The PDK used here is ASAP7 with modified .lib files: the timing, capacitance and power values were changed, while the .lef, .gds and wire RC files are unchanged. All results below are for the modified .lib, and differ from what the original PDK gives.

===== src/rtl/alu_pkg.sv =====
// Shared encodings for the ALU command sequencer: op codes, widths, FSM states
// and the packed command record stored in the command FIFO.
package alu_pkg;

    localparam int DATA_W = 8;
    localparam int OUT_W  = 16;

    localparam logic [2:0] OP_AND     = 3'b000;
    localparam logic [2:0] OP_OR      = 3'b001;
    localparam logic [2:0] OP_XOR     = 3'b010;
    localparam logic [2:0] OP_ADD     = 3'b011;
    localparam logic [2:0] OP_SUB     = 3'b100;
    localparam logic [2:0] OP_MUL     = 3'b101;
    localparam logic [2:0] OP_DIV     = 3'b110;
    localparam logic [2:0] OP_ILLEGAL = 3'b111;

    localparam logic [1:0] S_IDLE  = 2'd0;
    localparam logic [1:0] S_ISSUE = 2'd1;
    localparam logic [1:0] S_WAIT  = 2'd2;
    localparam logic [1:0] S_HOLD  = 2'd3;

    typedef struct packed {
        logic [2:0]        op;
        logic [DATA_W-1:0] a_div;
        logic [DATA_W-1:0] x;
        logic [DATA_W-1:0] y;
    } cmd_t;

endpackage


===== src/rtl/alu_cmd_sequencer_fifo.sv =====
// Synchronous command FIFO; full/empty come from an extra wrap bit on each pointer.
module cmd_fifo #(
    parameter int W     = 8,
    parameter int DEPTH = 4
) (
    input  logic         clk,
    input  logic         resetn,
    input  logic         push,
    input  logic         pop,
    input  logic [W-1:0] wdata,
    output logic [W-1:0] rdata,
    output logic         full,
    output logic         empty
);

    localparam int AW = $clog2(DEPTH);

    logic [W-1:0] mem [DEPTH];
    logic [AW:0]  wptr;
    logic [AW:0]  rptr;
    logic         do_push;
    logic         do_pop;

    assign do_push = push & ~full;
    assign do_pop  = pop & ~empty;
    assign empty   = (wptr == rptr);
    assign full    = (wptr[AW] != rptr[AW]) && (wptr[AW-1:0] == rptr[AW-1:0]);
    assign rdata   = mem[rptr[AW-1:0]];

    always_ff @(posedge clk or negedge resetn) begin
        if (!resetn) begin
            wptr <= '0;
            rptr <= '0;
        end else begin
            if (do_push) wptr <= wptr + (AW+1)'(1);
            if (do_pop)  rptr <= rptr + (AW+1)'(1);
        end
    end

    always_ff @(posedge clk) begin
        if (do_push) mem[wptr[AW-1:0]] <= wdata;
    end

endmodule


===== src/rtl/alu_cmd_sequencer.sv =====
// Initiator side of the ALU BEGIN/END handshake: queues commands, issues them one at
// a time with a single-cycle BEGIN, waits for END (or times out) and presents the result.
module alu_cmd_sequencer
    import alu_pkg::*;
#(
    parameter int DEPTH   = 4,
    parameter int TAG_W   = 4,
    parameter int TIMEOUT = 64
) (
    input  logic              clk,
    input  logic              resetn,
    input  logic              cmd_valid,
    output logic              cmd_ready,
    input  logic [2:0]        cmd_op,
    input  logic [DATA_W-1:0] cmd_x,
    input  logic [DATA_W-1:0] cmd_y,
    input  logic [DATA_W-1:0] cmd_a_div,
    input  logic [TAG_W-1:0]  cmd_tag,
    output logic [DATA_W-1:0] alu_x,
    output logic [DATA_W-1:0] alu_y,
    output logic [DATA_W-1:0] alu_a_divide,
    output logic [2:0]        alu_op,
    output logic              alu_begin,
    input  logic [OUT_W-1:0]  alu_out,
    input  logic              alu_end,
    output logic              res_valid,
    input  logic              res_ready,
    output logic [OUT_W-1:0]  res_data,
    output logic [2:0]        res_op,
    output logic [TAG_W-1:0]  res_tag,
    output logic              res_err
);

    localparam int CNT_W = $clog2(TIMEOUT + 1);
    localparam int FW    = $bits(cmd_t) + TAG_W;

    logic [1:0]       state;
    logic [CNT_W-1:0] cnt;
    logic             end_q;
    logic             end_edge;
    logic             full;
    logic             empty;
    logic             push;
    logic             pop;
    logic [FW-1:0]    wdata;
    logic [FW-1:0]    rdata;
    cmd_t             head;
    logic [TAG_W-1:0] head_tag;

    // Gated by resetn so no command is accepted while reset is held.
    assign cmd_ready = resetn & ~full;
    assign push      = cmd_valid & cmd_ready;
    assign pop       = (state == S_IDLE) & ~empty;
    assign wdata     = {cmd_op, cmd_a_div, cmd_x, cmd_y, cmd_tag};
    assign {head, head_tag} = rdata;

    assign end_edge  = alu_end & ~end_q;
    assign alu_begin = (state == S_ISSUE);
    assign res_valid = (state == S_HOLD);
    assign res_op    = alu_op;

    cmd_fifo #(
        .W     (FW),
        .DEPTH (DEPTH)
    ) u_fifo (
        .clk    (clk),
        .resetn (resetn),
        .push   (push),
        .pop    (pop),
        .wdata  (wdata),
        .rdata  (rdata),
        .full   (full),
        .empty  (empty)
    );

    always_ff @(posedge clk or negedge resetn) begin
        if (!resetn) begin
            state        <= S_IDLE;
            cnt          <= '0;
            end_q        <= 1'b0;
            alu_x        <= '0;
            alu_y        <= '0;
            alu_a_divide <= '0;
            alu_op       <= '0;
            res_tag      <= '0;
            res_data     <= '0;
            res_err      <= 1'b0;
        end else begin
            end_q <= alu_end;
            case (state)
                S_IDLE: begin
                    if (!empty) begin
                        alu_op       <= head.op;
                        alu_x        <= head.x;
                        alu_y        <= head.y;
                        alu_a_divide <= head.a_div;
                        res_tag      <= head_tag;
                        if (head.op == OP_ILLEGAL) begin
                            res_err  <= 1'b1;
                            res_data <= '0;
                            state    <= S_HOLD;
                        end else begin
                            state <= S_ISSUE;
                        end
                    end
                end
                S_ISSUE: begin
                    cnt   <= '0;
                    state <= S_WAIT;
                end
                S_WAIT: begin
                    if (end_edge) begin
                        res_data <= alu_out;
                        res_err  <= 1'b0;
                        state    <= S_HOLD;
                    end else if (cnt == CNT_W'(TIMEOUT - 1)) begin
                        res_data <= '0;
                        res_err  <= 1'b1;
                        state    <= S_HOLD;
                    end else begin
                        cnt <= cnt + CNT_W'(1);
                    end
                end
                S_HOLD: begin
                    if (res_ready) state <= S_IDLE;
                end
                default: state <= S_IDLE;
            endcase
        end
    end

endmodule


===== config.mk =====
export PLATFORM = asap7
export DESIGN_NAME = alu_cmd_sequencer
export DESIGN_NICKNAME = d
export VERILOG_FILES = /design/src/rtl/alu_pkg.sv /design/src/rtl/alu_cmd_sequencer_fifo.sv /design/src/rtl/alu_cmd_sequencer.sv
export SDC_FILE = /design/constraint.sdc
export NUM_CORES = 1
export LEC_CHECK = 0
export BUFFER_PORTS_ARGS = -buffer_cell BUFx2_ASAP7_75t_R
export CAP_MARGIN = 25
export CORE_ASPECT_RATIO = 0.5
export CORE_MARGIN = 1
export CORE_UTILIZATION = 50
export CORNER = TC
export CTS_CLUSTER_SIZE = 10
export DETAILED_ROUTE_END_ITERATION = 10
export HOLD_SLACK_MARGIN = 15.0
export PLACE_DENSITY = 0.72
export SYNTH_ARGS = -nofsm -noshare
export SYNTH_HDL_FRONTEND = slang
export SYNTH_HIERARCHICAL = 1
export SYNTH_MINIMUM_KEEP_SIZE = 0
export SYNTH_SLANG_ARGS = --single-unit
export TC_NLDM_LIB_FILES = /design/modified/asap7sc7p5t_AO_RVT_TT_nldm_211120.lib /design/modified/asap7sc7p5t_INVBUF_RVT_TT_nldm_220122.lib /design/modified/asap7sc7p5t_OA_RVT_TT_nldm_211120.lib /design/modified/asap7sc7p5t_SIMPLE_RVT_TT_nldm_211120.lib /design/modified/asap7sc7p5t_SEQ_RVT_TT_nldm_220123.lib

===== constraint.sdc =====
# times in ps, capacitances in fF
create_clock -name clk -period 410 [get_ports clk]
set_input_delay 20.5 -clock clk [delete_from_list [all_inputs] [get_ports clk]]
set_output_delay 20.5 -clock clk [all_outputs]
set_load 0.5 [all_outputs]

===== asap7_excerpts/config.mk =====
# From asap7/config.mk (excerpt)
# The design's config.mk overrides what is set with ?=.
export DONT_USE_CELLS          = *x1p*_ASAP7* *xp*_ASAP7*
export DONT_USE_CELLS          += SDF* ICG*
export MIN_ROUTING_LAYER       ?= M2
export MIN_CLK_ROUTING_LAYER   ?= M4
export MAX_ROUTING_LAYER       ?= M7

===== asap7_excerpts/tech.lef =====
# From asap7/lef/asap7_tech_1x_201209.lef (excerpt)
LAYER M1
  TYPE ROUTING ;
  DIRECTION VERTICAL ;
  PITCH 0.036 ;
  WIDTH 0.018 ;
END M1
LAYER M2
  TYPE ROUTING ;
  DIRECTION HORIZONTAL ;
  WIDTH 0.018 ;
  PITCH 0.045 0.036 ;
END M2
LAYER M3
  TYPE ROUTING ;
  DIRECTION VERTICAL ;
  PITCH 0.036 ;
  WIDTH 0.018 ;
END M3
LAYER M4
  TYPE ROUTING ;
  DIRECTION HORIZONTAL ;
  PITCH 0.048 ;
  WIDTH 0.024 ;
END M4
LAYER M5
  TYPE ROUTING ;
  DIRECTION VERTICAL ;
  PITCH 0.048 ;
  WIDTH 0.024 ;
END M5
LAYER M6
  TYPE ROUTING ;
  DIRECTION HORIZONTAL ;
  PITCH 0.064 ;
  WIDTH 0.032 ;
END M6
LAYER M7
  TYPE ROUTING ;
  DIRECTION VERTICAL ;
  PITCH 0.064 ;
  WIDTH 0.032 ;
  TYPE ROUTING ;
  DIRECTION VERTICAL ;
END M7
# From asap7/lef/asap7sc7p5t_28_R_1x_220121a.lef (excerpt)
SITE asap7sc7p5t
  CLASS CORE ;
  SIZE 0.054 BY 0.270 ;
END asap7sc7p5t

===== asap7_excerpts/setRC.tcl =====
# From asap7/setRC.tcl (excerpt)
# kohm/um and fF/um, for estimates until the routed wires are extracted.
set_layer_rc -layer M2 -resistance 4.62311E-02 -capacitance 1.84542E-01
set_layer_rc -layer M3 -resistance 3.63251E-02 -capacitance 1.53955E-01
set_layer_rc -layer M4 -resistance 2.03083E-02 -capacitance 1.89434E-01
set_layer_rc -layer M5 -resistance 1.93005E-02 -capacitance 1.71593E-01
set_layer_rc -layer M6 -resistance 1.18619E-02 -capacitance 1.76146E-01
set_layer_rc -layer M7 -resistance 1.25311E-02 -capacitance 1.47030E-01
set_wire_rc -signal -resistance 3.23151E-02 -capacitance 1.73323E-01
set_wire_rc -clock -resistance 5.13971E-02 -capacitance 1.44549E-01

===== asap7_excerpts/modified/cells.lib =====
/* Modified .lib (not the original ASAP7 values) */
/* An excerpt, not the whole library; the values are the modified ones that the flow read. It holds,
   for a selection of cell families, the type with the most total area after synthesis of run 1.
   Some cells of the worst setup path after synthesis of run 1 are included. Delay tables are given
   for some arcs of that path, cut to the rows and columns near its slews and loads. Where several
   tables fit an arc's edges, the slowest sets its delay; tables that set no delay on this path are
   left out. Further tables are examples, with their first few index points only. Units and nominal
   conditions, the same in each file, are given once. Other cells, attributes and tables are
   omitted. */
/* /design/modified/asap7sc7p5t_AO_RVT_TT_nldm_211120.lib (modified) */
library (asap7sc7p5t_AO_RVT_TT_nldm_211120) {
  delay_model : table_lookup;
  capacitive_load_unit (1,ff);
  leakage_power_unit : "1pW";
  time_unit : "1ps";
  voltage_unit : "1V";
  input_threshold_pct_fall : 50;
  input_threshold_pct_rise : 50;
  nom_voltage : 0.7;
  output_threshold_pct_fall : 50;
  output_threshold_pct_rise : 50;
  slew_lower_threshold_pct_fall : 10;
  slew_lower_threshold_pct_rise : 10;
  slew_upper_threshold_pct_fall : 90;
  slew_upper_threshold_pct_rise : 90;
  lu_table_template (delay_template_7x7_x1) {
    variable_1 : input_net_transition;
    variable_2 : total_output_net_capacitance;
  }
  power_lut_template (power_template_7x7_x1) {
    variable_1 : input_transition_time;
    variable_2 : total_output_net_capacitance;
  }
  cell (AO21x1_ASAP7_75t_R) {
    area : 0.08748;
    leakage_power () {
      value : 89.7864;
    }
    pin (Y) {
      direction : output;
      function : "(A1 * A2) + (B)";
      timing () {
        related_pin : "A1";
        timing_sense : positive_unate;
        timing_type : combinational;
        cell_rise (delay_template_7x7_x1) {
          index_1 ("5, 10, 20");
          index_2 ("0.72, 1.44, 2.88");
          values ( \
            "17.3334, 20.7354, 26.9174", \
            "18.4851, 21.8855, 28.0618", \
            "20.6007, 24.0048, 30.1936" \
          );
        }
      }
      internal_power () {
        related_pin : "B";
        when : "(!A1 * !A2)";
        rise_power (power_template_7x7_x1) {
          index_1 ("5, 10");
          index_2 ("0.72, 1.44, 2.88");
          values ( \
            "0.109158, 0.113536, 0.117121", \
            "0.104665, 0.108796, 0.112512" \
          );
        }
      }
    }
    pin (A1) {
      direction : input;
      capacitance : 0.589387;
      rise_capacitance : 0.589387;
      fall_capacitance : 0.580328;
    }
    pin (A2) {
      direction : input;
      capacitance : 0.604221;
      rise_capacitance : 0.604221;
      fall_capacitance : 0.603787;
    }
    pin (B) {
      direction : input;
      capacitance : 0.604981;
      rise_capacitance : 0.598381;
      fall_capacitance : 0.604981;
    }
  }
}
/* /design/modified/asap7sc7p5t_INVBUF_RVT_TT_nldm_220122.lib (modified) */
library (asap7sc7p5t_INVBUF_RVT_TT_nldm_211120) {
  lu_table_template (delay_template_7x7_x1) {
    variable_1 : input_net_transition;
    variable_2 : total_output_net_capacitance;
  }
  cell (BUFx2_ASAP7_75t_R) {
    area : 0.0729;
    leakage_power () {
      value : 69.5773;
    }
    pin (Y) {
      direction : output;
      function : "A";
      timing () {
        related_pin : "A";
        timing_sense : positive_unate;
        timing_type : combinational;
        cell_fall (delay_template_7x7_x1) {
          index_1 ("5, 10, 20, 40");
          index_2 ("5.76, 11.52");
          values ( \
            "31.0654, 42.2921", \
            "33.0462, 44.2735", \
            "37.138, 48.4836", \
            "44.8986, 56.1711" \
          );
        }
      }
    }
    pin (A) {
      direction : input;
      capacitance : 0.587707;
      rise_capacitance : 0.587707;
      fall_capacitance : 0.587653;
    }
  }
  cell (INVx1_ASAP7_75t_R) {
    area : 0.04374;
    leakage_power () {
      value : 29.6721;
    }
    pin (Y) {
      direction : output;
      function : "!A";
      timing () {
        related_pin : "A";
        timing_sense : negative_unate;
        timing_type : combinational;
        cell_fall (delay_template_7x7_x1) {
          index_1 ("20, 40, 80");
          index_2 ("0.72, 1.44, 2.88");
          values ( \
            "10.1061, 13.3743, 18.4017", \
            "13.269, 17.8226, 24.5832", \
            "17.3575, 23.7179, 33.1966" \
          );
        }
      }
    }
    pin (A) {
      direction : input;
      capacitance : 0.539337;
      rise_capacitance : 0.539337;
      fall_capacitance : 0.539093;
    }
  }
}
/* /design/modified/asap7sc7p5t_OA_RVT_TT_nldm_211120.lib (modified) */
library (asap7sc7p5t_OA_RVT_TT_nldm_211120) {
  lu_table_template (delay_template_7x7_x1) {
    variable_1 : input_net_transition;
    variable_2 : total_output_net_capacitance;
  }
  cell (OA211x2_ASAP7_75t_R) {
    area : 0.11664;
    leakage_power () {
      value : 60.2095;
    }
    pin (Y) {
      direction : output;
      function : "(A1 * B * C) + (A2 * B * C)";
      timing () {
        related_pin : "C";
        timing_sense : positive_unate;
        timing_type : combinational;
        when : "(A1 * A2 * B)";
        cell_fall (delay_template_7x7_x1) {
          index_1 ("20, 40");
          index_2 ("1.44, 2.88, 5.76");
          values ( \
            "63.9981, 70.1907, 79.9342", \
            "75.6565, 81.84, 91.6432" \
          );
        }
      }
    }
    pin (A1) {
      direction : input;
      capacitance : 0.536901;
      rise_capacitance : 0.531435;
      fall_capacitance : 0.536901;
    }
    pin (A2) {
      direction : input;
      capacitance : 0.568599;
      rise_capacitance : 0.568316;
      fall_capacitance : 0.568599;
    }
    pin (B) {
      direction : input;
      capacitance : 0.433193;
      rise_capacitance : 0.433193;
      fall_capacitance : 0.426304;
    }
    pin (C) {
      direction : input;
      capacitance : 0.444899;
      rise_capacitance : 0.444899;
      fall_capacitance : 0.435442;
    }
  }
}
/* /design/modified/asap7sc7p5t_SIMPLE_RVT_TT_nldm_211120.lib (modified) */
library (asap7sc7p5t_SIMPLE_RVT_TT_nldm_211120) {
  lu_table_template (delay_template_7x7_x1) {
    variable_1 : input_net_transition;
    variable_2 : total_output_net_capacitance;
  }
  power_lut_template (power_template_7x7_x1) {
    variable_1 : input_transition_time;
    variable_2 : total_output_net_capacitance;
  }
  cell (AND2x2_ASAP7_75t_R) {
    area : 0.08748;
    pin (Y) {
      direction : output;
      function : "(A * B)";
      timing () {
        related_pin : "A";
        timing_sense : positive_unate;
        timing_type : combinational;
        cell_fall (delay_template_7x7_x1) {
          index_1 ("5, 10, 20");
          index_2 ("1.44, 2.88");
          values ( \
            "21.7912, 25.2051", \
            "23.6803, 27.1995", \
            "27.7074, 31.0993" \
          );
        }
      }
    }
    pin (A) {
      direction : input;
      capacitance : 0.478493;
      rise_capacitance : 0.478493;
      fall_capacitance : 0.465402;
    }
    pin (B) {
      direction : input;
      capacitance : 0.521059;
      rise_capacitance : 0.520765;
      fall_capacitance : 0.521059;
    }
  }
  cell (AND3x1_ASAP7_75t_R) {
    area : 0.08748;
    leakage_power () {
      value : 42.3192;
    }
    pin (Y) {
      direction : output;
      function : "(A * B * C)";
    }
    pin (A) {
      direction : input;
      capacitance : 0.583857;
      rise_capacitance : 0.583211;
      fall_capacitance : 0.583857;
    }
    pin (B) {
      direction : input;
      capacitance : 0.547485;
      rise_capacitance : 0.547485;
      fall_capacitance : 0.53569;
    }
    pin (C) {
      direction : input;
      capacitance : 0.546767;
      rise_capacitance : 0.546767;
      fall_capacitance : 0.533884;
    }
  }
  cell (NAND2x1_ASAP7_75t_R) {
    area : 0.08748;
    leakage_power () {
      value : 56.566;
    }
    pin (Y) {
      direction : output;
      function : "(!A) + (!B)";
      timing () {
        related_pin : "A";
        timing_sense : negative_unate;
        timing_type : combinational;
        cell_rise (delay_template_7x7_x1) {
          index_1 ("5, 10, 20");
          index_2 ("0.72, 1.44");
          values ( \
            "8.82053, 11.3401", \
            "10.2786, 12.8809", \
            "13.3881, 15.9413" \
          );
        }
      }
    }
    pin (A) {
      direction : input;
      capacitance : 1.12881;
      rise_capacitance : 1.12881;
      fall_capacitance : 1.08753;
    }
    pin (B) {
      direction : input;
      capacitance : 1.12898;
      rise_capacitance : 1.12728;
      fall_capacitance : 1.12898;
    }
  }
  cell (NOR2x1_ASAP7_75t_R) {
    area : 0.08748;
    leakage_power () {
      value : 57.444;
    }
    pin (Y) {
      direction : output;
      function : "(!A * !B)";
      timing () {
        related_pin : "B";
        timing_sense : negative_unate;
        timing_type : combinational;
        cell_rise (delay_template_7x7_x1) {
          index_1 ("20, 40, 80");
          index_2 ("0.72, 1.44, 2.88");
          values ( \
            "14.979, 19.3067, 26.3801", \
            "19.1242, 24.905, 33.9899", \
            "24.2784, 32.1568, 44.287" \
          );
        }
      }
      internal_power () {
        related_pin : "B";
        rise_power (power_template_7x7_x1) {
          index_1 ("5, 10, 20");
          index_2 ("0.72, 1.44, 2.88");
          values ( \
            "0.155095, 0.158135, 0.160319", \
            "0.150178, 0.154855, 0.156152", \
            "0.146802, 0.149294, 0.152063" \
          );
        }
      }
    }
    pin (A) {
      direction : input;
      capacitance : 1.09148;
      rise_capacitance : 1.05048;
      fall_capacitance : 1.09148;
    }
    pin (B) {
      direction : input;
      capacitance : 1.10873;
      rise_capacitance : 1.10873;
      fall_capacitance : 1.10603;
    }
  }
  cell (OR2x2_ASAP7_75t_R) {
    area : 0.08748;
    pin (Y) {
      direction : output;
      function : "(A) + (B)";
      timing () {
        related_pin : "B";
        timing_sense : positive_unate;
        timing_type : combinational;
        cell_fall (delay_template_7x7_x1) {
          index_1 ("20, 40");
          index_2 ("2.88, 5.76");
          values ( \
            "45.8117, 54.3035", \
            "54.7454, 63.2804" \
          );
        }
      }
    }
    pin (A) {
      direction : input;
      capacitance : 0.410441;
      rise_capacitance : 0.401321;
      fall_capacitance : 0.410441;
    }
    pin (B) {
      direction : input;
      capacitance : 0.421819;
      rise_capacitance : 0.421819;
      fall_capacitance : 0.420843;
    }
  }
  cell (OR3x1_ASAP7_75t_R) {
    area : 0.08748;
    leakage_power () {
      value : 64.2112;
    }
    pin (Y) {
      direction : output;
      function : "(A) + (B) + (C)";
    }
    pin (A) {
      direction : input;
      capacitance : 0.479122;
      rise_capacitance : 0.479122;
      fall_capacitance : 0.477424;
    }
    pin (B) {
      direction : input;
      capacitance : 0.44798;
      rise_capacitance : 0.438812;
      fall_capacitance : 0.44798;
    }
    pin (C) {
      direction : input;
      capacitance : 0.448212;
      rise_capacitance : 0.438188;
      fall_capacitance : 0.448212;
    }
  }
  cell (TIEHIx1_ASAP7_75t_R) {
    area : 0.04374;
    leakage_power () {
      value : 0.429648;
    }
    pin (H) {
      direction : output;
      function : "1";
    }
  }
  cell (XNOR2x2_ASAP7_75t_R) {
    area : 0.16038;
    leakage_power () {
      value : 94.6148;
    }
    pin (Y) {
      direction : output;
      function : "(A * B) + (!A * !B)";
    }
    pin (A) {
      direction : input;
      capacitance : 1.06019;
      rise_capacitance : 1.05555;
      fall_capacitance : 1.06019;
    }
    pin (B) {
      direction : input;
      capacitance : 1.02498;
      rise_capacitance : 1.02498;
      fall_capacitance : 0.910989;
    }
  }
  cell (XOR2x1_ASAP7_75t_R) {
    area : 0.17496;
    pin (Y) {
      direction : output;
      function : "(A * !B) + (!A * B)";
      timing () {
        related_pin : "A";
        timing_sense : positive_unate;
        timing_type : combinational;
        when : "!B";
        cell_fall (delay_template_7x7_x1) {
          index_1 ("40, 80");
          index_2 ("1.44, 2.88, 5.76");
          values ( \
            "37.2851, 41.0947, 47.3594", \
            "45.1022, 49.0931, 55.6707" \
          );
        }
      }
    }
    pin (A) {
      direction : input;
      capacitance : 1.65571;
      rise_capacitance : 1.65571;
      fall_capacitance : 1.63803;
    }
    pin (B) {
      direction : input;
      capacitance : 1.65961;
      rise_capacitance : 1.65961;
      fall_capacitance : 1.61407;
    }
  }
}
/* /design/modified/asap7sc7p5t_SEQ_RVT_TT_nldm_220123.lib (modified) */
library (asap7sc7p5t_SEQ_RVT_TT_nldm_220123) {
  lu_table_template (delay_template_7x7) {
    variable_1 : input_net_transition;
    variable_2 : total_output_net_capacitance;
  }
  power_lut_template (passive_power_template_7x1) {
    variable_1 : input_transition_time;
  }
  cell (DFFASRHQNx1_ASAP7_75t_R) {
    area : 0.37908;
    pin (QN) {
      direction : output;
      function : "IQN";
      timing () {
        related_pin : "CLK";
        timing_sense : non_unate;
        timing_type : rising_edge;
        cell_fall (delay_template_7x7) {
          index_1 ("5, 10");
          index_2 ("2.88, 5.76, 11.52");
          values ( \
            "79.315, 95.1615, 120.667", \
            "81.3556, 97.2019, 122.713" \
          );
        }
      }
    }
    pin (CLK) {
      direction : input;
      capacitance : 0.370319;
      rise_capacitance : 0.370319;
      fall_capacitance : 0.368877;
    }
    pin (D) {
      direction : input;
      capacitance : 0.449343;
      rise_capacitance : 0.449343;
      fall_capacitance : 0.447004;
    }
    pin (RESETN) {
      direction : input;
      capacitance : 0.591832;
      rise_capacitance : 0.591832;
      fall_capacitance : 0.589859;
    }
    pin (SETN) {
      direction : input;
      capacitance : 0.86356;
      rise_capacitance : 0.861792;
      fall_capacitance : 0.86356;
    }
    ff (IQN,IQNN) {
      clear : "!SETN";
      clocked_on : "CLK";
      next_state : "!D";
      preset : "!RESETN";
    }
  }
  cell (DFFHQNx1_ASAP7_75t_R) {
    area : 0.2916;
    leakage_power () {
      value : 87.3001;
    }
    pin (QN) {
      direction : output;
      function : "IQN";
    }
    pin (CLK) {
      direction : input;
      capacitance : 0.379789;
      rise_capacitance : 0.379574;
      fall_capacitance : 0.379789;
      internal_power () {
        when : "(!D * !QN)";
        fall_power (passive_power_template_7x1) {
          index_1 ("5, 10, 20");
          values ( \
            "0.522192, 0.519069, 0.5137" \
          );
        }
      }
    }
    pin (D) {
      direction : input;
      capacitance : 0.447058;
      rise_capacitance : 0.447058;
      fall_capacitance : 0.444565;
    }
    ff (IQN,IQNN) {
      clocked_on : "CLK";
      next_state : "!D";
    }
  }
}

# results with the modified .lib
# == Word-level counts from Yosys, hierarchy flattened ==
# Memory sizes are Yosys's and may differ from the RTL's.
# Cells that the tools add are included.
# word_totals
ff_bits,64
ram_bits,124
wordCells,68
memories,1
# classes
addsub,3
eq_ne,14
n_mux,21
bitwise_logic,9
reduce_logical,8
# memory_table
name,words,word_bits,rd,rd_clocked_by_memory_dff,write_ports,line,source
u_fifo.mem,4,31,1,0,1,alu_cmd_sequencer_fifo.sv:18,logic [W-1:0] mem [DEPTH];
# ops
operator,count
16-bit two-way mux,4
16-bit one-hot mux with 2 select lines,1
7-bit two-way mux,2
7-bit one-hot mux with 2 select lines,1
2-bit two-way mux,5
2-bit one-hot mux with 4 select lines,1
7-bit by 1-bit adder with 7-bit output (second input constant),1
7-bit by 6-bit == test with 1-bit output (second input constant),1
3-bit by 1-bit adder with 3-bit output (second input constant),2
1-bit AND,6
1-bit two-way mux,6
2-bit inequality test (second input constant),3
3-bit AND reduction,2
2-bit == test (second input constant),2
2-bit by 1-bit inequality test with 1-bit output (second input constant),2
4-bit AND reduction,1
2-bit nonzero test,2
3-bit == test,1
3-bit == test (second input constant),1
3-bit inequality test (second input constant),1
1-bit inverter,3
2-bit by 1-bit == test with 1-bit output (second input constant),1
2-bit == test,1
2-bit logical NOT,1
4 further kinds,4

# == Longest topological paths before layout ==
# Gate-level depths: netlist of run 1.
# depth
word_depth,8
mapped_depth,12

# == Modules after synthesis ==
# The synthesis of run 1 kept the hierarchy.
# modules_own_cells
module,n_inst,cells_per_inst,area_per_inst_um2,seq_area_each_um2
cmd_fifo,1,718,89.507,38.433
alu_cmd_sequencer,1,258,38.608,21.987

# == Least setup slack after synthesis of run 1 ==
# OpenSTA, ideal clock, no wires.
# synth_path
kind,register -> register
from,register u_fifo.wptr[0]
to,register u_fifo.rptr[2]
setup_ps,22.8
arrival_time_ps,420.6
required_ps,387.2
setup_slack_ps,-33.4
stages_incl_launch_ff,10
n_path_buf,2
cell_sequence,DFFASRHQNx1 XOR2x1 OR2x2 NOR2x1 INVx1 AND2x2 BUFx2 BUFx2 OA211x2 XNOR2x2
# synth_between
elab_chain_cells,4
# synth_lines
element,line,source
start: declaration,alu_cmd_sequencer_fifo.sv:19,logic [AW:0] wptr;
start signal: assignment,alu_cmd_sequencer_fifo.sv:35,if (do_push) wptr <= wptr + (AW+1)'(1);
3-bit == test,alu_cmd_sequencer_fifo.sv:26,assign empty = (wptr == rptr);
via empty,alu_cmd_sequencer.sv:42,logic empty;
1-bit inverter (no line),-,
1-bit AND,alu_cmd_sequencer.sv:53,assign pop = (state == S_IDLE) & ~empty;
via pop,alu_cmd_sequencer.sv:44,logic pop;
1-bit AND,alu_cmd_sequencer_fifo.sv:25,assign do_pop = pop & ~empty;
end signal: assignment,alu_cmd_sequencer_fifo.sv:36,if (do_pop) rptr <= rptr + (AW+1)'(1);
end: declaration,alu_cmd_sequencer_fifo.sv:20,logic [AW:0] rptr;
# The timed path passes the listed nets, and every way through them passes these cells.
# A chain may end at the register's enable or synchronous reset.

# == Worst setup path in the final report of run 1 ==
# layout_path
from,register u_fifo.rptr[1]
to,memory u_fifo/mem[1][25] (netlist bit)
# layout_between
elab_chain_cells,8
# layout_lines
element,line,source
2-bit == test,alu_cmd_sequencer_fifo.sv:27,assign full = (wptr[AW] != rptr[AW]) && (wptr[AW-1:0] == rptr[AW-1:0]);
1-bit logical AND,alu_cmd_sequencer_fifo.sv:27,
via full,alu_cmd_sequencer.sv:41,logic full;
1-bit inverter,alu_cmd_sequencer.sv:51,assign cmd_ready = resetn & ~full;
1-bit AND,alu_cmd_sequencer.sv:51,
1-bit AND,alu_cmd_sequencer.sv:52,assign push = cmd_valid & cmd_ready;
via push,alu_cmd_sequencer.sv:43,logic push;
1-bit AND,alu_cmd_sequencer_fifo.sv:24,assign do_push = push & ~full;
1-bit two-way mux,alu_cmd_sequencer_fifo.sv:41,if (do_push) mem[wptr[AW-1:0]] <= wdata;
1-bit two-way mux (implied by the code),alu_cmd_sequencer_fifo.sv:41,
end: declaration,alu_cmd_sequencer_fifo.sv:18,
# The timed path passes the listed nets, and every way through them passes these cells.

# == The excerpt's cells in the synthesized netlist of run 1 ==
# synth_cell_usage
cell_type,count,total_area_um2
DFFHQNx1,124,36.158
DFFASRHQNx1,64,24.261
AO21x1,143,12.510
NOR2x1,101,8.835
INVx1,158,6.911
AND3x1,71,6.211
NAND2x1,65,5.686
OA211x2,36,4.199
BUFx2,42,3.062
XNOR2x2,5,0.802
AND2x2,8,0.700
OR3x1,4,0.350
OR2x2,3,0.262
XOR2x1,1,0.175
TIEHIx1,2,0.087
types not in the excerpt (20),149,17.904
all cells,976,128.114

# == Slew, load and delay along the worst setup path after synthesis of run 1 ==
# OpenSTA, ideal clock, no wires.
# synth_path_start
kind,register -> register
launch_clk_at_ps,0.0
# synth_arcs
cell_type,pins,edges,input_slew_ps,fanout,load_fF,arc_delay_ps
DFFASRHQNx1,CLK to QN,rise to fall,0.0,6,5.38,91.0
XOR2x1,A to Y,fall to fall,63.7,3,2.04,43.6
OR2x2,B to Y,fall to fall,30.7,4,2.89,50.6
NOR2x1,B to Y,fall to rise,24.4,3,1.75,22.1
INVx1,A to Y,rise to fall,28.1,1,0.47,10.1
AND2x2,A to Y,fall to fall,10.4,1,0.59,21.8
BUFx2,A to Y,fall to fall,7.9,9,6.84,34.3
BUFx2,A to Y,fall to fall,31.5,12,6.93,43.9
OA211x2,C to Y,fall to fall,32.2,1,0.91,68.9
XNOR2x2,B to Y,fall to rise,21.0,1,0.45,34.4
# synth_path_end
arrival_time_ps,420.6
required_ps,387.2
setup_slack_ps,-33.4

# results with the modified .lib
==> run_results.csv, run 1 <==
group,metric,value,unit
floorplan,dieArea,328.1,µm²
sta,relSlewSlack,0.3765,
power,swShare,0.3396,
yosys,synth-warning-count,33,
clocking,root_buffer,"BUFx8",
yosys,yosysSeqAreaShare,0.4716,
critical_path,required,490,ps
sta,fin_ws,-22.99,ps
clocking,htreeDepth,4,
power,power,3.142,mW
critical_path,max_stage_delay,77,ps
final_layout,nets,1398,
drt,first_pass_iters,4,
power,power_density,19380,nW/µm²
drt,wirelength,2790,µm
power,internal_power,2.075,mW
final_layout,diodes,0,
final_layout,finalNonFillerCells,1441,
grt,grt_pass1_vias,8779,
clocking,cts.clk_slew.worst_paths,17,ps
clocking,cts_tree,"built",
floorplan,rows,41,
yosys,netlist_area,128.1,µm²
sta,fin_crit_sh,1.056,
grt,grt_max_degree,61,
power,p_switching,1.067,mW
yosys,yosys_most_used_dff,"DFFHQNx1",
power,power_frac_comb,0.478,
critical_path,end_kind,"register",
drt,ant_nets,0,
floorplan,die_y,13.32,µm
floorplan,io-pin-count,106,
critical_path,critPathKind,"register to register",
sta,fin_crit,433.0,ps
drt,vias_per_cell,6.724,
critical_path,cp_max_fo,60,
place,portBuffers,105,
power,max-vdd-ir-drop,7068,µV
sta,hold_violations,0,
yosys,syn_avg_cell_area,0.1313,µm²
grt,grt.total_usage,0.1019,
yosys,ys_ff_latch,188,
floorplan,die_x,24.64,µm
final_layout,area_growth,26.56,%
drt,wire_per_inst,1.936,µm
grt,grt_overflow,0,
clocking,cts_buffers,17,
drt,drc,0,
final_layout,final_common_cell,"BUFx2",
critical_path,cp_common_cell,"INVx1",
sta,rsz0062_at_grt,"yes",
power,seq_power_share,0.340,
drt,num_vias,9689,
drt,dr.first_iter.drc_count,206,
sta,worstMarginPinSlew,199.5,ps
clocking,clkLatencyLatePin,105,ps
critical_path,path_delay_family,"simple AND/OR/NAND/NOR gates",
floorplan,core_area,249.9,µm²
final_layout,fin_util,0.6489,
critical_path,worstSetupStartpointType,"register",
worst_hold_path,hp-class,"input port to asynchronous set/reset pin",
critical_path,critPathArrivalTime,513,ps
sta,skew,17.17,ps
yosys,synthDominantCellAreaShare,0.2822,
power,power_frac_clock,0.183,
critical_path,path_buf_inv,3,
yosys,synth_cells,976,
place,place_ws,-11.31,ps
critical_path,crit_chain,"XOR2x2, OR3x1, INVx1, INVx1, AND3x2, OA31x2, BUFx24, AND3x1, AO21x2",
power,leakage,66.94,nW
place,gp_congestion,0.5511,
final_layout,layout-drive-gt1-share,0.3974,
grt,grt_pass1_wl,4337,µm
run,max_cap_violations,0,
run_status,violations,"negative setup slack",
yosys,ys_types,35,
place,dpl.hpwl,1664,µm
yosys,ys_top_cells_by_area,"DFFHQNx1 28%, DFFASRHQNx1 19%, AO21x1 9.8%",
sta,fmax,2310,MHz
final_layout,nFillCells,1203,
critical_path,slowest_stage,"DFFASRHQNx1",
sta,setup_viol,98,
clocking,clockBufferDepth,2,
yosys,synth_area_leader_cell,"DFFHQNx1",
floorplan,start_util,0.5127,
clocking,clock-sinks,188,
sta,drv_slew,0,
final_layout,final_cell_mix,"307 x BUFx2, 160 x INVx1, 143 x AO21x1",
place,placed_cells,1195,
yosys,async_flop_share,0.3404,
run_status,outcome,"finished, violations left",
==> worst register-to-register path, stage by stage, from the launching register on <==
cell and delay [ps]:
DFFASRHQNx1 77, XOR2x2 47, OR3x1 31, INVx1 10
INVx1 11, AND3x2 38, OA31x2 64, BUFx24 47
AND3x1 65, AO21x2 18
==> layer usage <==
| metal | vias to the layer above | global-route usage | wire [µm] |
|---|---|---|---|
| M3 | 562 | 0.2040 | 1352 |
| M2 | 5217 | 0.2432 | 1111 |
| M4 | 84 | 0.02355 | 246 |
| M7 | - | 0 | 0 |
| M1 | 3826 | - | - |
| M6 | 0 | 0 | 0 |
| M5 | 0 | 0.02758 | 79 |
==> per-stage QoR <==
step,cell area (µm²),hold slack [ps],TNS [ps]
4_1_cts,160.7,15.64,0
5_1_grt,162.1,16.30,-1499
3_5_place_dp,138.6,30.97,-595.8
6_report,162.1,11.72,-831.0
2_1_floorplan,131.4,-4.472,-7.117
3_3_place_gp,138.6,31.35,-223.4
==> final cells by class <==
type                       instances  area (µm²)  area share
timing repair buffer             357       28.52      0.1759
clock buffer                      25       6.648     0.04100
multi-input combinational        560       53.93      0.3326
clock inverter                     7      0.5249    0.003237
sequential                       188       60.42      0.3726
inverter                         158       6.911     0.04262
tie                               64       2.799     0.01726
tap                               82       2.391     0.01475
==> flip-flops by register name, summed over array words and instances, names as in the netlist <==
register,count
res_tag,4
u_fifo/mem,124
u_fifo/wptr,3
res_data,16
cnt,7
alu_x,8
alu_y,8
state,2
alu_op,3
u_fifo/rptr,3
end_q,1
alu_a_divide,8
res_err,1
==> synthesized netlist by cell type (9+ instances only) <==
cell type,count
BUFx2,42
NAND2x1,65
DFFASRHQNx1,64
DFFHQNx1,124
AO21x1,143
AND3x1,71
OA21x2,34
AO22x2,9
OA211x2,36
INVx1,158
AO21x2,46
BUFx6f,12
BUFx3,9
NOR2x1,101
==> final timing paths <==
path / from / end / slack (ps) / cells after the start
setup reg to reg: u_fifo/rptr[1] / u_fifo/mem[1][25] / -23 / 9
hold reg to reg: u_fifo/mem[2][10] / u_fifo/mem[2][10] / 63 / 1
hold / removal: resetn / u_fifo/rptr[1] / 12 / 5
min in group clk: cmd_valid / u_fifo/wptr[2] / 14 / 5
max in group asynchronous: resetn / alu_a_divide[6] / 280 / 6
setup / recovery: u_fifo/rptr[1] / u_fifo/mem[1][25] / -23 / 9
==> what timing repair did <==
| item | in CTS | in global routing |
|---|---|---|
| hold endpoints to repair | 208 | 2 |
| setup buffers | 2 | 4 |
| hold buffers | 201 | 1 |
| cloned | 0 | 6 |
| endpoints found under the setup margin | 97 | 146 |
| resized for setup | 4 | 14 |
| pin swaps | 0 | 1 |
==> cell families (layout without fill, tap and decap cells) <==
group | count (synthesis) | in the layout | share of synthesized area
AO/OA/AOI/OAI | 291 | 292 | 0.2301
buffers and inverters | 227 | 547 | 0.1077
AND/OR/NAND/NOR | 260 | 260 | 0.1798
XOR/XNOR | 8 | 8 | 0.01013
flip-flops | 188 | 188 | 0.4716
other | 2 | 64 | 0.0006828
==> power groups by stage <==
stage,Sequential (mW),Combinational [mW],Clock (mW)
after CTS,1.07,1.48,0.577
after detailed placement,1.08,1.43,0
after global placement,1.08,1.41,0
after global routing,1.08,1.57,0.595
final,1.07,1.50,0.574
after floorplan,1.07,1.22,0
(Power assumes the default switching activity.)
==> run 2, diff against run 1 <==
--- a/config.mk
+++ b/config.mk
@@ -17,7 +17,5 @@
 export PLACE_DENSITY = 0.72
 export SYNTH_ARGS = -nofsm -noshare
 export SYNTH_HDL_FRONTEND = slang
-export SYNTH_HIERARCHICAL = 1
-export SYNTH_MINIMUM_KEEP_SIZE = 0
 export SYNTH_SLANG_ARGS = --single-unit
 export TC_NLDM_LIB_FILES = /design/modified/asap7sc7p5t_AO_RVT_TT_nldm_211120.lib /design/modified/asap7sc7p5t_INVBUF_RVT_TT_nldm_220122.lib /design/modified/asap7sc7p5t_OA_RVT_TT_nldm_211120.lib /design/modified/asap7sc7p5t_SIMPLE_RVT_TT_nldm_211120.lib /design/modified/asap7sc7p5t_SEQ_RVT_TT_nldm_220123.lib
# results with the modified .lib
==> run_results.csv, run 2 <==
group,metric,value,unit
place,place_ws,-18.72,ps
grt,grt.total_usage,0.09900,
drt,wire_per_inst,1.814,µm
sta,fin_crit,407.7,ps
power,swShare,0.3225,
yosys,yosysSeqAreaShare,0.4912,
final_layout,nets,1328,
power,p_switching,0.9638,mW
yosys,synth_area_leader_cell,"DFFHQNx1",
clocking,cts_buffers,17,
floorplan,core_area,239.1,µm²
final_layout,final_cell_mix,"308 x BUFx2, 143 x INVx1, 135 x NAND2x1",
critical_path,worstSetupStartpointType,"register",
sta,worstMarginPinSlew,240.6,ps
sta,hold_violations,0,
critical_path,cp_max_fo,17,
yosys,ys_top_cells_by_area,"DFFHQNx1 29%, DFFASRHQNx1 20%, NAND2x1 9.6%",
clocking,htreeDepth,4,
yosys,synth-warning-count,1,
sta,drv_slew,0,
floorplan,die_y,13.09,µm
power,power,2.989,mW
final_layout,final_common_cell,"BUFx2",
critical_path,path_depth,7,
floorplan,io-pin-count,106,
yosys,synth_comb_area_leader,"compound AO/OA/AOI/OAI gates",
critical_path,r2r.worst_path.cells,7,
clocking,cts_tree,"built",
floorplan,rows,40,
drt,vias_per_cell,6.614,
power,leakage,59.98,nW
place,placed_cells,1133,
power,seq_power_share,0.371,
critical_path,path_buf_inv,2,
clocking,clockBufferDepth,2,
drt,wirelength,2484,µm
floorplan,dieArea,316.6,µm²
final_layout,diodes,0,
yosys,yosysMostFrequentCell,"INVx1",
critical_path,slowest_stage,"DFFASRHQNx1",
clocking,clkLatencyLatePin,97,ps
drt,first_pass_iters,4,
yosys,synth-xor-area-share,0.01043,
yosys,netlist_area,123.0,µm²
final_layout,layout-drive-gt1-share,0.4119,
sta,fmax,2453,MHz
critical_path,critPathArrivalTime,469,ps
sta,fin_crit_sh,0.9943,
grt,grt_pass1_vias,8523,
power,max-vdd-ir-drop,7355,µV
grt,grt_max_degree,87,
clocking,root_buffer,"BUFx8",
power,power_frac_comb,0.448,
yosys,synth.top_cells.by_count,"141 x INVx1, 135 x NAND2x1, 124 x DFFHQNx1",
power,power_density,19050,nW/µm²
sta,hold_slack,17.57,ps
drt,dr.first_iter.drc_count,133,
critical_path,crit_chain,"BUFx6f, NAND2x1, OA211x2, OA222x2, OA211x2, BUFx6f, OAI22x1",
run_status,outcome,"complete, no violations",
sta,setup_viol,0,
clocking,cts.clk_slew.worst_paths,15,ps
grt,grt_overflow,0,
final_layout,area_growth,27.57,%
critical_path,max_stage_delay,85,ps
place,gp_congestion,0.5397,
critical_path,critPathKind,"register to register",
yosys,yosys_most_used_dff,"DFFHQNx1",
clocking,clock-sinks,188,
yosys,synthDominantCellAreaShare,0.2939,
yosys,ys_types,28,
drt,drc,0,
worst_hold_path,hold_depth,5,
sta,fin_ws,2.349,ps
floorplan,start_util,0.5144,
yosys,synthAdderAreaFrac,0,
run,max_cap_violations,0,
yosys,syn_avg_cell_area,0.1349,µm²
yosys,synth_compound_area_frac,0.2267,
power,power_frac_clock,0.181,
final_layout,finalNonFillerCells,1369,
critical_path,end_kind,"register",
yosys,synth_cells,912,
yosys,synthSimpleGateAreaFrac,0.1817,
yosys,async_flop_share,0.3404,
grt,grt_pass1_wl,4021,µm
sta,skew,8.440,ps
place,place_area,135.1,µm²
drt,num_vias,9054,
floorplan,die_x,24.18,µm
sta,rsz0062_at_grt,"yes",
place,dpl.hpwl,1554,µm
sta,relSlewSlack,0.2480,
place,portBuffers,105,
drt,ant_nets,0,
final_layout,largest_register_ff_count,124,
worst_hold_path,hp-class,"input port to register",
critical_path,required,471,ps
yosys,ys_ff_latch,188,
power,internal_power,2.025,mW
critical_path,path_delay_family,"compound AO/OA/AOI/OAI gates",
final_layout,final_area,156.9,µm²
==> run 2: cell count changes in the layout (fill, tap and decap cells not counted), moves of 29 or more <==
cell and change:
OR3x1 +29, OA21x2 +32, NAND2x1 +70, AND3x1 -65, NOR2x1 -39, AO21x1 -76
AO21x2 -46, OAI21x1 +36
==> run 2: area by class of cell <==
class	instances	area [µm²]
clock buffers	24	6.124
clock inverters	8	0.6269
fillers	1189	82.19
inverters	141	6.167
multi-input cells	520	51.57
flip-flops and latches	188	60.42
well taps	80	2.333
tie cells	64	2.799
repair buffers	344	26.89
==> run 2: worst paths after layout <==
check                           slack, ps           start                end
worst max-delay path                    2  u_fifo.rptr[1]        res_data[0]
worst min-delay path                   18    cmd_a_div[0]  u_fifo.mem[1][20]
worst max register to register          2  u_fifo.rptr[1]        res_data[0]
worst min register to register         63          cnt[6]             cnt[6]
max in group asynchronous             260          resetn        res_data[0]
min in group asynchronous              23          resetn     u_fifo.wptr[2]
==> run 2: worst register-to-register path, delay by kind of cell (launching register included) <==
kind                   cells  stage delay, ps
DFF                        1              85
and+or+nand+nor            1              10
AOI/OAI and AO/OA          4             203
buffers and inverters      2              76
==> run 2: power groups by stage <==
stage	clock, mW	combinational, mW	sequential, mW
after floorplan	0	1.07	1.11
after global placement	0	1.26	1.12
after detailed placement	0	1.28	1.13
after CTS	0.545	1.33	1.11
after global routing	0.562	1.41	1.13
final	0.540	1.34	1.11
==> run 2: routing by layer <==
layer  track usage  up-vias  wire (µm)  part of all wire
M7               0        -          0                 0
M2          0.2261     4944        981              0.39
M1               -     3599          -                 -
M4         0.02156       89        199             0.080
M3          0.2041      422       1215              0.49
M6               0        0          0                 0
M5         0.03272        0         87             0.035
==> run 2: cell families after synthesis <==
family	Yosys count
compound gates	258
simple gates	254
buf+inv	203
flops	188
xor+xnor	8
other cells	1
==> run 2: repair_timing <==
item,CTS,global route
setup buffers,1,0
endpoints found under the hold margin,207,0
gates resized for setup,0,7
pin swaps,0,1
setup endpoints to repair,17,29
gates cloned,0,0
hold buffers,203,0
==> run 2: per-stage QoR <==
step / TNS [ps] / utilization
after floorplan: 0 / -
after global placement: -208.9 / 0.5649
after detailed placement: -286.9 / 0.5649
after CTS: 0 / 0.6554
after global routing: -53.81 / 0.6563
final: 0 / 0.6563
